$ cat src/rtl/toggle_dec_pkg.sv
// Shared defaults and helpers for the toggle-event decoder and its clock-crossing helpers.
package toggle_dec_pkg;

  localparam int unsigned SYNC_STAGES_DEF = 2;
  localparam int unsigned CNT_W_DEF       = 4;
  localparam int unsigned MAX_PENDING_DEF = 15;
  localparam int unsigned FILT_CYCLES_DEF = 3;

  // Bits needed to hold values 0..max_val.
  function automatic int unsigned cnt_width(input int unsigned max_val);
    return (max_val < 2) ? 1 : $clog2(max_val + 1);
  endfunction

endpackage

$ cat src/rtl/sync_chain.sv
// N-flop synchroniser for an asynchronous single-bit input; flops reset to 0.
module sync_chain #(
  parameter int unsigned STAGES = 2
) (
  input  logic clk,
  input  logic reset,
  input  logic d,
  output logic q
);

  logic [STAGES-1:0] flops_q;

  always_ff @(posedge clk or negedge reset) begin
    if (!reset) begin
      flops_q <= '0;
    end else begin
      flops_q <= {flops_q[STAGES-2:0], d};
    end
  end

  assign q = flops_q[STAGES-1];

endmodule

$ cat src/rtl/toggle_event_decoder.sv
// Turns each level change on an asynchronous toggle line into a queued event with valid/ready.
// Optional stability filter enabled by defining TOGGLE_DEC_GLITCH_FILTER_EN.
module toggle_event_decoder
  import toggle_dec_pkg::*;
#(
  parameter int unsigned SYNC_STAGES = SYNC_STAGES_DEF,
  parameter int unsigned CNT_W       = CNT_W_DEF,
  parameter int unsigned MAX_PENDING = MAX_PENDING_DEF,
  parameter int unsigned FILT_CYCLES = FILT_CYCLES_DEF
) (
  input  logic             clk,
  input  logic             reset,
  input  logic             tog_in,
  output logic             evt_pulse,
  output logic             evt_valid,
  input  logic             evt_ready,
  output logic [CNT_W-1:0] pending,
  output logic             overflow,
  input  logic             ovf_clr
);

  localparam logic [CNT_W-1:0] MaxCnt = CNT_W'(MAX_PENDING);

  logic             s_out;
  logic             ref_q;
  logic             edge_acc;
  logic             evt_pulse_q;
  logic [CNT_W-1:0] pending_q, pending_d;
  logic             overflow_q, overflow_d;
  logic             inc, dec, at_max;

  sync_chain #(
    .STAGES(SYNC_STAGES)
  ) u_sync (
    .clk  (clk),
    .reset(reset),
    .d    (tog_in),
    .q    (s_out)
  );

`ifdef TOGGLE_DEC_GLITCH_FILTER_EN
  localparam int unsigned FiltW = cnt_width(FILT_CYCLES);

  logic [FiltW-1:0] filt_q;
  logic             differ;

  assign differ   = (s_out != ref_q);
  // Accept on the FILT_CYCLES-th consecutive cycle of difference.
  assign edge_acc = differ && (filt_q == FiltW'(FILT_CYCLES - 1));

  always_ff @(posedge clk or negedge reset) begin
    if (!reset) begin
      filt_q <= '0;
    end else if (!differ || edge_acc) begin
      filt_q <= '0;
    end else begin
      filt_q <= filt_q + 1'b1;
    end
  end
`else
  logic unused_filt_cfg;

  assign unused_filt_cfg = |FILT_CYCLES;
  assign edge_acc        = (s_out != ref_q);
`endif

  always_ff @(posedge clk or negedge reset) begin
    if (!reset) begin
      ref_q       <= 1'b0;
      evt_pulse_q <= 1'b0;
    end else begin
      if (edge_acc) begin
        ref_q <= s_out;
      end
      evt_pulse_q <= edge_acc;
    end
  end

  assign inc    = evt_pulse_q;
  assign dec    = evt_valid & evt_ready;
  assign at_max = (pending_q == MaxCnt);

  always_comb begin
    pending_d  = pending_q;
    overflow_d = overflow_q;
    if (inc && !dec) begin
      if (at_max) begin
        overflow_d = 1'b1;
      end else begin
        pending_d = pending_q + 1'b1;
      end
    end else if (dec && !inc) begin
      pending_d = pending_q - 1'b1;
    end
    // A new loss takes priority over a clear in the same cycle.
    if (ovf_clr && !(inc && !dec && at_max)) begin
      overflow_d = 1'b0;
    end
  end

  always_ff @(posedge clk or negedge reset) begin
    if (!reset) begin
      pending_q  <= '0;
      overflow_q <= 1'b0;
    end else begin
      pending_q  <= pending_d;
      overflow_q <= overflow_d;
    end
  end

  assign evt_pulse = evt_pulse_q;
  assign evt_valid = (pending_q != '0);
  assign pending   = pending_q;
  assign overflow  = overflow_q;

endmodule

$ cat config.mk
export PLATFORM = asap7
export DESIGN_NAME = toggle_event_decoder
export DESIGN_NICKNAME = d
export VERILOG_FILES = /design/src/rtl/toggle_dec_pkg.sv /design/src/rtl/sync_chain.sv /design/src/rtl/toggle_event_decoder.sv
export SDC_FILE = /design/constraint.sdc
export NUM_CORES = 1
export LEC_CHECK = 0
export ABC_AREA = 1
export BUFFER_PORTS_ARGS = -buffer_cell BUFx4_ASAP7_75t_R
export CORE_MARGIN = 1.5
export CORE_UTILIZATION = 40
export CORNER = TC
export DETAILED_ROUTE_END_ITERATION = 10
export SLEW_MARGIN = 20
export SYNTH_ARGS = -nofsm -noshare
export SYNTH_HDL_FRONTEND = slang
export SYNTH_HIERARCHICAL = 1
export SYNTH_MINIMUM_KEEP_SIZE = 0
export SYNTH_SLANG_ARGS = --single-unit
$ cat constraint.sdc
# times in ps, capacitances in fF
create_clock -name clk -period 260 [get_ports clk]
set_clock_uncertainty 15 [all_clocks]
set_input_delay 52 -clock clk [delete_from_list [all_inputs] [get_ports clk]]
set_output_delay 52 -clock clk [all_outputs]
set_load 2 [all_outputs]
Word level (Yosys, flattened, before mapping)

Cells that the tools add are included.

$add $sub $neg: 2
Multiply operators: 0
Divide/modulo/power cells: 0
Magnitude comparators: 0
Eq/ne operators: 3
Shifts and indexed selects: 0
Multiplexer cells: 6
Bitwise logic cells: 1
Reduce and logical (&&, ||, !) cells: 13

Operators by type and width:

| cell                  | number |
|---|---|
| $mux W4               | 3 |
| $reduce_bool A2 Y1    | 3 |
| $add A4 B1 Y4 const B | 1 |
| $eq A4 B4 Y1 const B  | 1 |
| $logic_and A1 B1 Y1   | 4 |
| $reduce_and A2 Y1     | 2 |
| $reduce_bool A4 Y1    | 1 |
| $sub A4 B1 Y4 const B | 1 |
| $logic_not A1 Y1      | 3 |
| $mux W1               | 3 |
| $ne A2 B2 Y1 const B  | 1 |
| $and A1 B1 Y1         | 1 |
| $ne A1 B1 Y1          | 1 |

Flip-flop bits (word level): 9
Bits in latches: 0
Bits in writable memories: 0
Memory bits (read-only): 0
Input port bits: 5
Output and inout port bits: 7
Word-level logic and storage cells: 30
Memories kept: 0

Depth between registers and ports, before layout

Gate-level depths: netlist of the first run.

Depth in word-level cells: 9
Gate-level depth with buffers: 7
Gate-level depth less buffers: 7

Modules after synthesis

The synthesis of the first run kept the hierarchy.

By module, submodules not included:

| module               | times used | cells each | area each (um^2) |
|---|---|---|---|
| toggle_event_decoder | 1          | 45         | 6.707 |
| sync_chain           | 1          | 5          | 0.948 |

Worst setup path before layout of the first run

No wires, ideal clock.

Kind: register to register
Start: register pending_q[2] (netlist: pending[2])
End: register pending_q[2] (netlist: pending[2])
Setup time: 27.2 ps
Data arrival time: 240.3 ps
Data required time: 217.8 ps
Path slack: -22.5 ps
Stages on the path, launching flop included: 8
Clock period less this slack: 282.5 ps
Path through: DFFASRHQNx1 > NAND2x2 > OAI21x1 > NAND2x2 > FAx1 > XNOR2x2 > NAND2x2 > XOR2x1

Longest elaborated chain between the ends: 6
Elaborated cells on any way between the ends: 14
Classes of those cells: add/sub: 2; eq/ne: 2; mux: 3; bitwise: 1; reduce/logical: 6

RTL lines:

| item                                                                | RTL line                    | source |
|---|---|---|
| from (decl)                                                         | toggle_event_decoder.sv:28  | `logic [CNT_W-1:0] pending_q, pending_d;` |
| from (signal assigned)                                              | toggle_event_decoder.sv:106 | `pending_q <= pending_d;` |
| $reduce_bool A4 Y1                                                  | toggle_event_decoder.sv:112 | `assign evt_valid = (pending_q != '0);` |
| $and A1 B1 Y1                                                       | toggle_event_decoder.sv:80  | `assign dec = evt_valid & evt_ready;` |
| $logic_not A1 Y1                                                    | toggle_event_decoder.sv:86  | `if (inc && !dec) begin` |
| $logic_and A1 B1 Y1                                                 | toggle_event_decoder.sv:86  |  |
| $ne A2 B2 Y1 (no line) / $reduce_bool A2 Y1 (equally long branches) | -                           |  |
| $reduce_and A2 Y1 (no line)                                         | -                           |  |

Parallel ways exist; a longest one is shown, timed or not. The select of a mux whose other input is x is not followed.
A chain may end at the register's enable or synchronous reset.

Worst setup path in the final report of the first run

Start: register pending_q[3] (netlist: pending[3])
End: register pending_q[1] (netlist: pending[1])

The elaborated chain is that of the path after synthesis.

==> results of run 1 <==
worst paths after layout:
kind	from	end	slack [ps]	cells after the start
setup reg to reg	pending[3]	pending[1]	-5	7
hold / removal	tog_in	u_sync/flops_q[0]	6	1
hold reg to reg	u_sync/flops_q[0]	u_sync/flops_q[1]	38	1
max in group asynchronous	reset	ref_q	204	2
setup / recovery	pending[3]	pending[1]	-5	7
min in group asynchronous	reset	evt_pulse	10	2
layer usage:
| layer | track usage | vias up |
|---|---|---|
| M1 | - | 199 |
| M2 | 0.0563 | 261 |
| M3 | 0.0581 | 22 |
| M4 | 0.0287 | 11 |
| M5 | 0.0178 | 0 |
| M6 | 0 | 0 |
| M7 | 0 | - |
power by group through the flow:
stage / combinational, mW / sequential [mW] / clock [mW]
finish: 0.164 / 0.0634 / 0.0292
floorplan: 0.0887 / 0.0697 / 0
detailed placement: 0.149 / 0.0645 / 0
CTS: 0.156 / 0.0637 / 0.0291
global placement: 0.149 / 0.0642 / 0
global route: 0.172 / 0.0639 / 0.0316
registers in the layout, summed over array words and instances, names as in the netlist:
register and count:
pending 4, u_sync/flops_q 2, evt_pulse 1, overflow 1, ref_q 1
layout make-up:
cell class,instances,area [um^2]
sequential,9,3.41
tie,9,0.394
tap,30,0.875
timing repair buffer,26,2.48
fill,93,5.90
multi-input combinational,27,3.53
clock buffer,4,0.292
inverter,11,0.612
cell usage in the layout (no fill, tap or decap), drive strengths merged:
master     count
AND2           1
AO21           1
AOI21          1
BUF           30
DFFASRHQN      9
FA             1
INV           11
NAND2          8
NAND3          1
NOR2           3
OA21           1
OAI21          3
OR4            1
TIEHI          9
XNOR2          2
XOR2           4
synth_stat cells (2+ instances only):
| master | count |
|---|---|
| DFFASRHQNx1 | 9 |
| NOR2x2 | 2 |
| INVx1 | 8 |
| XOR2x1 | 3 |
| INVx3 | 2 |
| XNOR2x2 | 2 |
| OAI21x1 | 3 |
| NAND2x1 | 4 |
| NAND2x2 | 4 |
| TIEHIx1 | 2 |
repair_timing:
item | 4_1_cts | 5_1_grt
gates resized for setup | 1 | 3
endpoints found under the hold margin | 9 | 0
hold buffers | 1 | 0
setup endpoints to repair | 4 | 7
pin swaps | 8 | 1
setup buffers | 3 | 2
logic make-up (layout without fill, tap and decap cells):
family,after synthesis,count (layout),synth area share
AO/OA/AOI/OAI,6,6,0.0857
XOR/XNOR,6,6,0.131
adder cells (fa/ha/maj),1,1,0.0267
buffers and inverters,12,41,0.0819
AND/OR/NAND/NOR,14,14,0.217
flip-flops,9,9,0.446
other,2,9,0.0114
worst max-delay path: stages, from the launching register on:
cell	delay (ps)
DFFASRHQNx1	70
NAND2x2	21
OAI21x1	20
BUFx3	24
XOR2x2	35
NOR2x2	21
NAND2x1	16
OA21x2	23
==> results.md, run 1 <==
- Num rows: 15
- Mapped cell area: about 7.7 um^2
- Final hold slack: 6.29 ps
- Worst Setup Start Kind: flop
- Initial core utilization: 0.437
- M2 WL: 39 um
- Post-synthesis instance total: 50
- Uppermost layer routed: M5
- Average wire per standard cell: 1.00 um
- Htree depth: 1
- Top area cells in the synthesized netlist: DFFASRHQNx1, NAND2x2, XOR2x1, INVx1, NAND2x1
- Final ANT Viol Nets: 0
- Chip Width: 7.37 um
- Setup TNS: -9.52 ps
- Total gr overflow: 0
- IO buf count: 11
- Failing checks: setup timing
- Vias per cell: 4.25
- CTS root buf: BUFx2
- Critical path arrival: 271 ps
- RSZ-0062 raised after global routing: true
- CTS tree: done
- Crit path max fanout: 5
- Design area: 11.6 um^2
- First-pass GRT wire length: 205 um
- Crit path capture type: flop
- 1st-pass router iterations: 2
- Clock Power Share: 0.114
- Clk Latency, worst-skew pair: between 30 and 40 ps
- Vias in the first global route: approximately 500
- N_diodes: 0
- Req. time, crit path: 266 ps
- Final core utilization: 0.663
- Register area share after synthesis: 0.446
- DR WL M4: about 12 um
- Run status: complete, but fails checks
- MaxCap Viol Count: 0
- Tightest Pin Transition: 45.5 ps
- Fin worst setup slack: -5.08 ps
- Share of total power in combinational logic: 0.639
- Final worst path period share: 1.02
- Distinct cells, synth: 21
- Final wirelength: between 100 and 150 um
- # setup viols final: 3
- Largest net degree at the start of global routing: 10
- GPL Wtd Cong: ~0.51
- Ys async rst share: 1.00
- DP Worst Slack: -6.08 ps
- Post-Place Cell Area: 10.7 um^2
- NetSw: 99.9 uW
- Ys Warns: 33
- Area leader, netlist: DFFASRHQNx1
- VDD IR max: around 6.7 mV
- Die H: 7.37 um
- Synthesized area per cell: around 0.15 um^2
- WL M3: 57 um
- Hold Fails Final Rpt: 0
- Area delta synth->final: 51.4%
- Sink Count: 9
- Final Max Slew Viols: 0
- Initial drt markers: 24
- Leak pwr: 8.24 nW
- DIE AREA: 54.4 um^2
- Fmax: 3770 MHz
- Total power: 256 uW
- Ys flop type: DFFASRHQNx1
- Clock-pin slew on the worst setup and hold paths: 18 ps
- Cells after DPL: 106
- Clock buffer depth: 2
- Count of state elements after synthesis: 9
- Hold/Removal Path Class: input pin to flop
- CORE AREA: 17.5 um^2
- Drc violations: 0
- Final HPWL DP: 97.9 um
- # IOs: 12
- Top cell type's share of synthesized area: 0.446
- Crit Path Class: flop to flop
- Fraction of layout cells with a size suffix above 1: 0.547
- Register share of total power: 0.247
- Pint: 157 uW
- CTS Buf Count: 3
- Slew Limit Headroom: 0.858
- Layout net count: 93
- Via count: 493
- Fin cells: 116
- Fin crit period: about 270 ps
- All-Layer GR Usage: 0.0323
- Switching share of total power: 0.390
- PwrDens: 22,100 nW/um^2
Power figures use the tool's default switching activity.
==> run 2, diff against run 1 <==
SETUP_SLACK_MARGIN = 30.0   (was unset)
==> run 2 against run 1 <==
Against the previous run:
- the flow still finishes with violations (setup timing)
- critical path type unchanged
- critical path depth up 1
- die area unchanged
- combinational power up 23%
- critical endpoint unchanged
- global-route usage up 0.26 points
==> results.md, run 2 (synthesis results as in run 1) <==
- Final Max Slew Viols: 0
- Origin of the worst setup path: pending[3]
- Initial drt markers: 29
- Worst Hold Launch: tog_in
- Tightest Pin Transition: roughly 45 ps
- Critical path arrival: 267 ps
- Area delta synth->final: 64.2%
- Num rows: 15
- CORE AREA: roughly 17 um^2
- CTS root buf: BUFx2
- # IOs: 12
- Hold path depth: 1
- All-Layer GR Usage: 0.0349
- Hold EP: u_sync/flops_q[0]
- NetSw: 112 uW
- Pint: 182 uW
- Crit path capture type: flop
- IO buf count: 11
- Switching share of total power: 0.381
- Clk Latency, worst-skew pair: 39 ps
- CTS tree: done
- Clock buffer depth: 2
- DR WL M4: roughly 11 um
- Initial core utilization: 0.437
- Fin worst setup slack: -1.28 ps
- Chip Width: approximately 7.4 um
- Layout net count: 97
- Final HPWL DP: 98.4 um
- WL M3: about 67 um
- CTS Buf Count: 3
- Via count: 520
- Fraction of layout cells with a size suffix above 1: 0.589
- Vias per cell: 4.33
- 1st-pass router iterations: 2
- Hold/Removal Path Class: input pin to flop
- Number of flip-flops in the largest register: 4
- Most frequent cells in the layout: BUFx3, BUFx6f, DFFASRHQNx1, TIEHIx1
- M2 WL: 42 um
- Fmax: 3830 MHz
- Worst flop-to-flop path startpoint: pending[3]
- Largest net degree at the start of global routing: 10
- DP Worst Slack: -2.24 ps
- Failing checks: setup timing
- Fin crit period: roughly 260 ps
- Crit Path Class: flop to flop
- Req. time, crit path: 265 ps
- Run status: complete, but fails checks
- Die H: 7.37 um
- Filler instances: approximately 100
- Total gr overflow: 0
- Flop-to-flop setup slack: -1 ps
- R2R depth: 8
- Cells after DPL: 106
- N_diodes: 0
- Drc violations: 0
- Final wirelength: 126 um
- Worst Setup Start Kind: flop
- Slew Limit Headroom: 0.859
- Average wire per standard cell: 1.05 um
- VDD IR max: around 6.3 mV
- Crit path max fanout: 5
- Register share of total power: 0.216
- Htree depth: 1
- Sink Count: 9
- MaxCap Viol Count: 0
- Leak pwr: 9.89 nW
- Final ANT Viol Nets: 0
- Most common cell after layout, fill and taps aside: BUFx3
- RSZ-0062 raised after global routing: true
- First-pass GRT wire length: 228 um
- Final worst path period share: 1.00
- DIE AREA: 54.4 um^2
- # setup viols final: 1
- Fin cells: 120
- Vias in the first global route: 535
- Clock-pin slew on the worst setup and hold paths: between 15 and 20 ps
- Clock Power Share: 0.098
- GPL Wtd Cong: approximately 0.50
- RR Endpoint: pending[1]
- Share of total power in combinational logic: 0.686
- Hold Fails Final Rpt: 0
- Setup TNS: -1.28 ps
- PwrDens: 23,400 nW/um^2
run 2: worst max path at each step:
stage	to	slack, ps	depth (start not counted)
after floorplan	pending[2]	-19	7
after global placement	pending[2]	-0.8	7
after detailed placement	pending[2]	-2	7
after CTS	pending[1]	-2	6
after global routing	pending[1]	-11	8
final	pending[1]	-1	8
run 2: power groups by stage:
stage	clock network [mW]	logic, mW	registers (mW)
3_5_place_dp	0	0.149	0.0645
5_1_grt	0.0312	0.211	0.0642
3_3_place_gp	0	0.149	0.0644
4_1_cts	0.0291	0.197	0.0637
6_report	0.0289	0.201	0.0635
2_1_floorplan	0	0.0886	0.0697
run 2: stage by stage:
step | utilization | area, um^2 | hold slack [ps] | power [mW]
final | 0.718 | 12.6 | 6.77 | 0.294
after CTS | 0.695 | 12.2 | 6.13 | 0.290
after floorplan | - | 7.96 | 15.8 | 0.158
after global placement | 0.610 | 10.7 | 36.6 | 0.213
after detailed placement | 0.610 | 10.7 | 37.0 | 0.214
after global routing | 0.718 | 12.6 | 3.94 | 0.306
run 2: layer usage:
metal	up-vias	GRT usage	share of wire
M1	209	-	-
M5	0	0.0130	0.040
M2	283	0.0617	0.33
M7	-	0	0
M4	6	0.0231	0.087
M6	0	0	0
M3	22	0.0726	0.53
run 2: worst max-delay path, cell delays in order, from the launching register on:
cell and delay (ps):
DFFASRHQNx1 68, NAND2x2 14, OAI21x1 26, NAND2x2 16, BUFx3 22, NOR2x2 13, NOR2x2 24, NAND2x1 19
OA21x2 23
run 2: area by class of cell:
| cell class | instances | area (um^2) | area share |
|---|---|---|---|
| Clock buffer | 4 | 0.292 | 0.0232 |
| Inverter | 11 | 0.656 | 0.0522 |
| Multi-Input combinational cell | 27 | 3.65 | 0.290 |
| Sequential cell | 9 | 3.41 | 0.271 |
| Tap cell | 30 | 0.875 | 0.0696 |
| Tie cell | 9 | 0.394 | 0.0313 |
| Timing Repair Buffer | 30 | 3.30 | 0.262 |
run 2: timing repair:
| action | in CTS | in global routing |
|---|---|---|
| cloned | 0 | 0 |
| setup buffers | 5 | 4 |
| hold endpoints to repair | 9 | 0 |
| setup endpoints to repair | 10 | 10 |
| resized for setup | 22 | 0 |
| hold buffers | 1 | 0 |
| pin swaps | 3 | 3 |
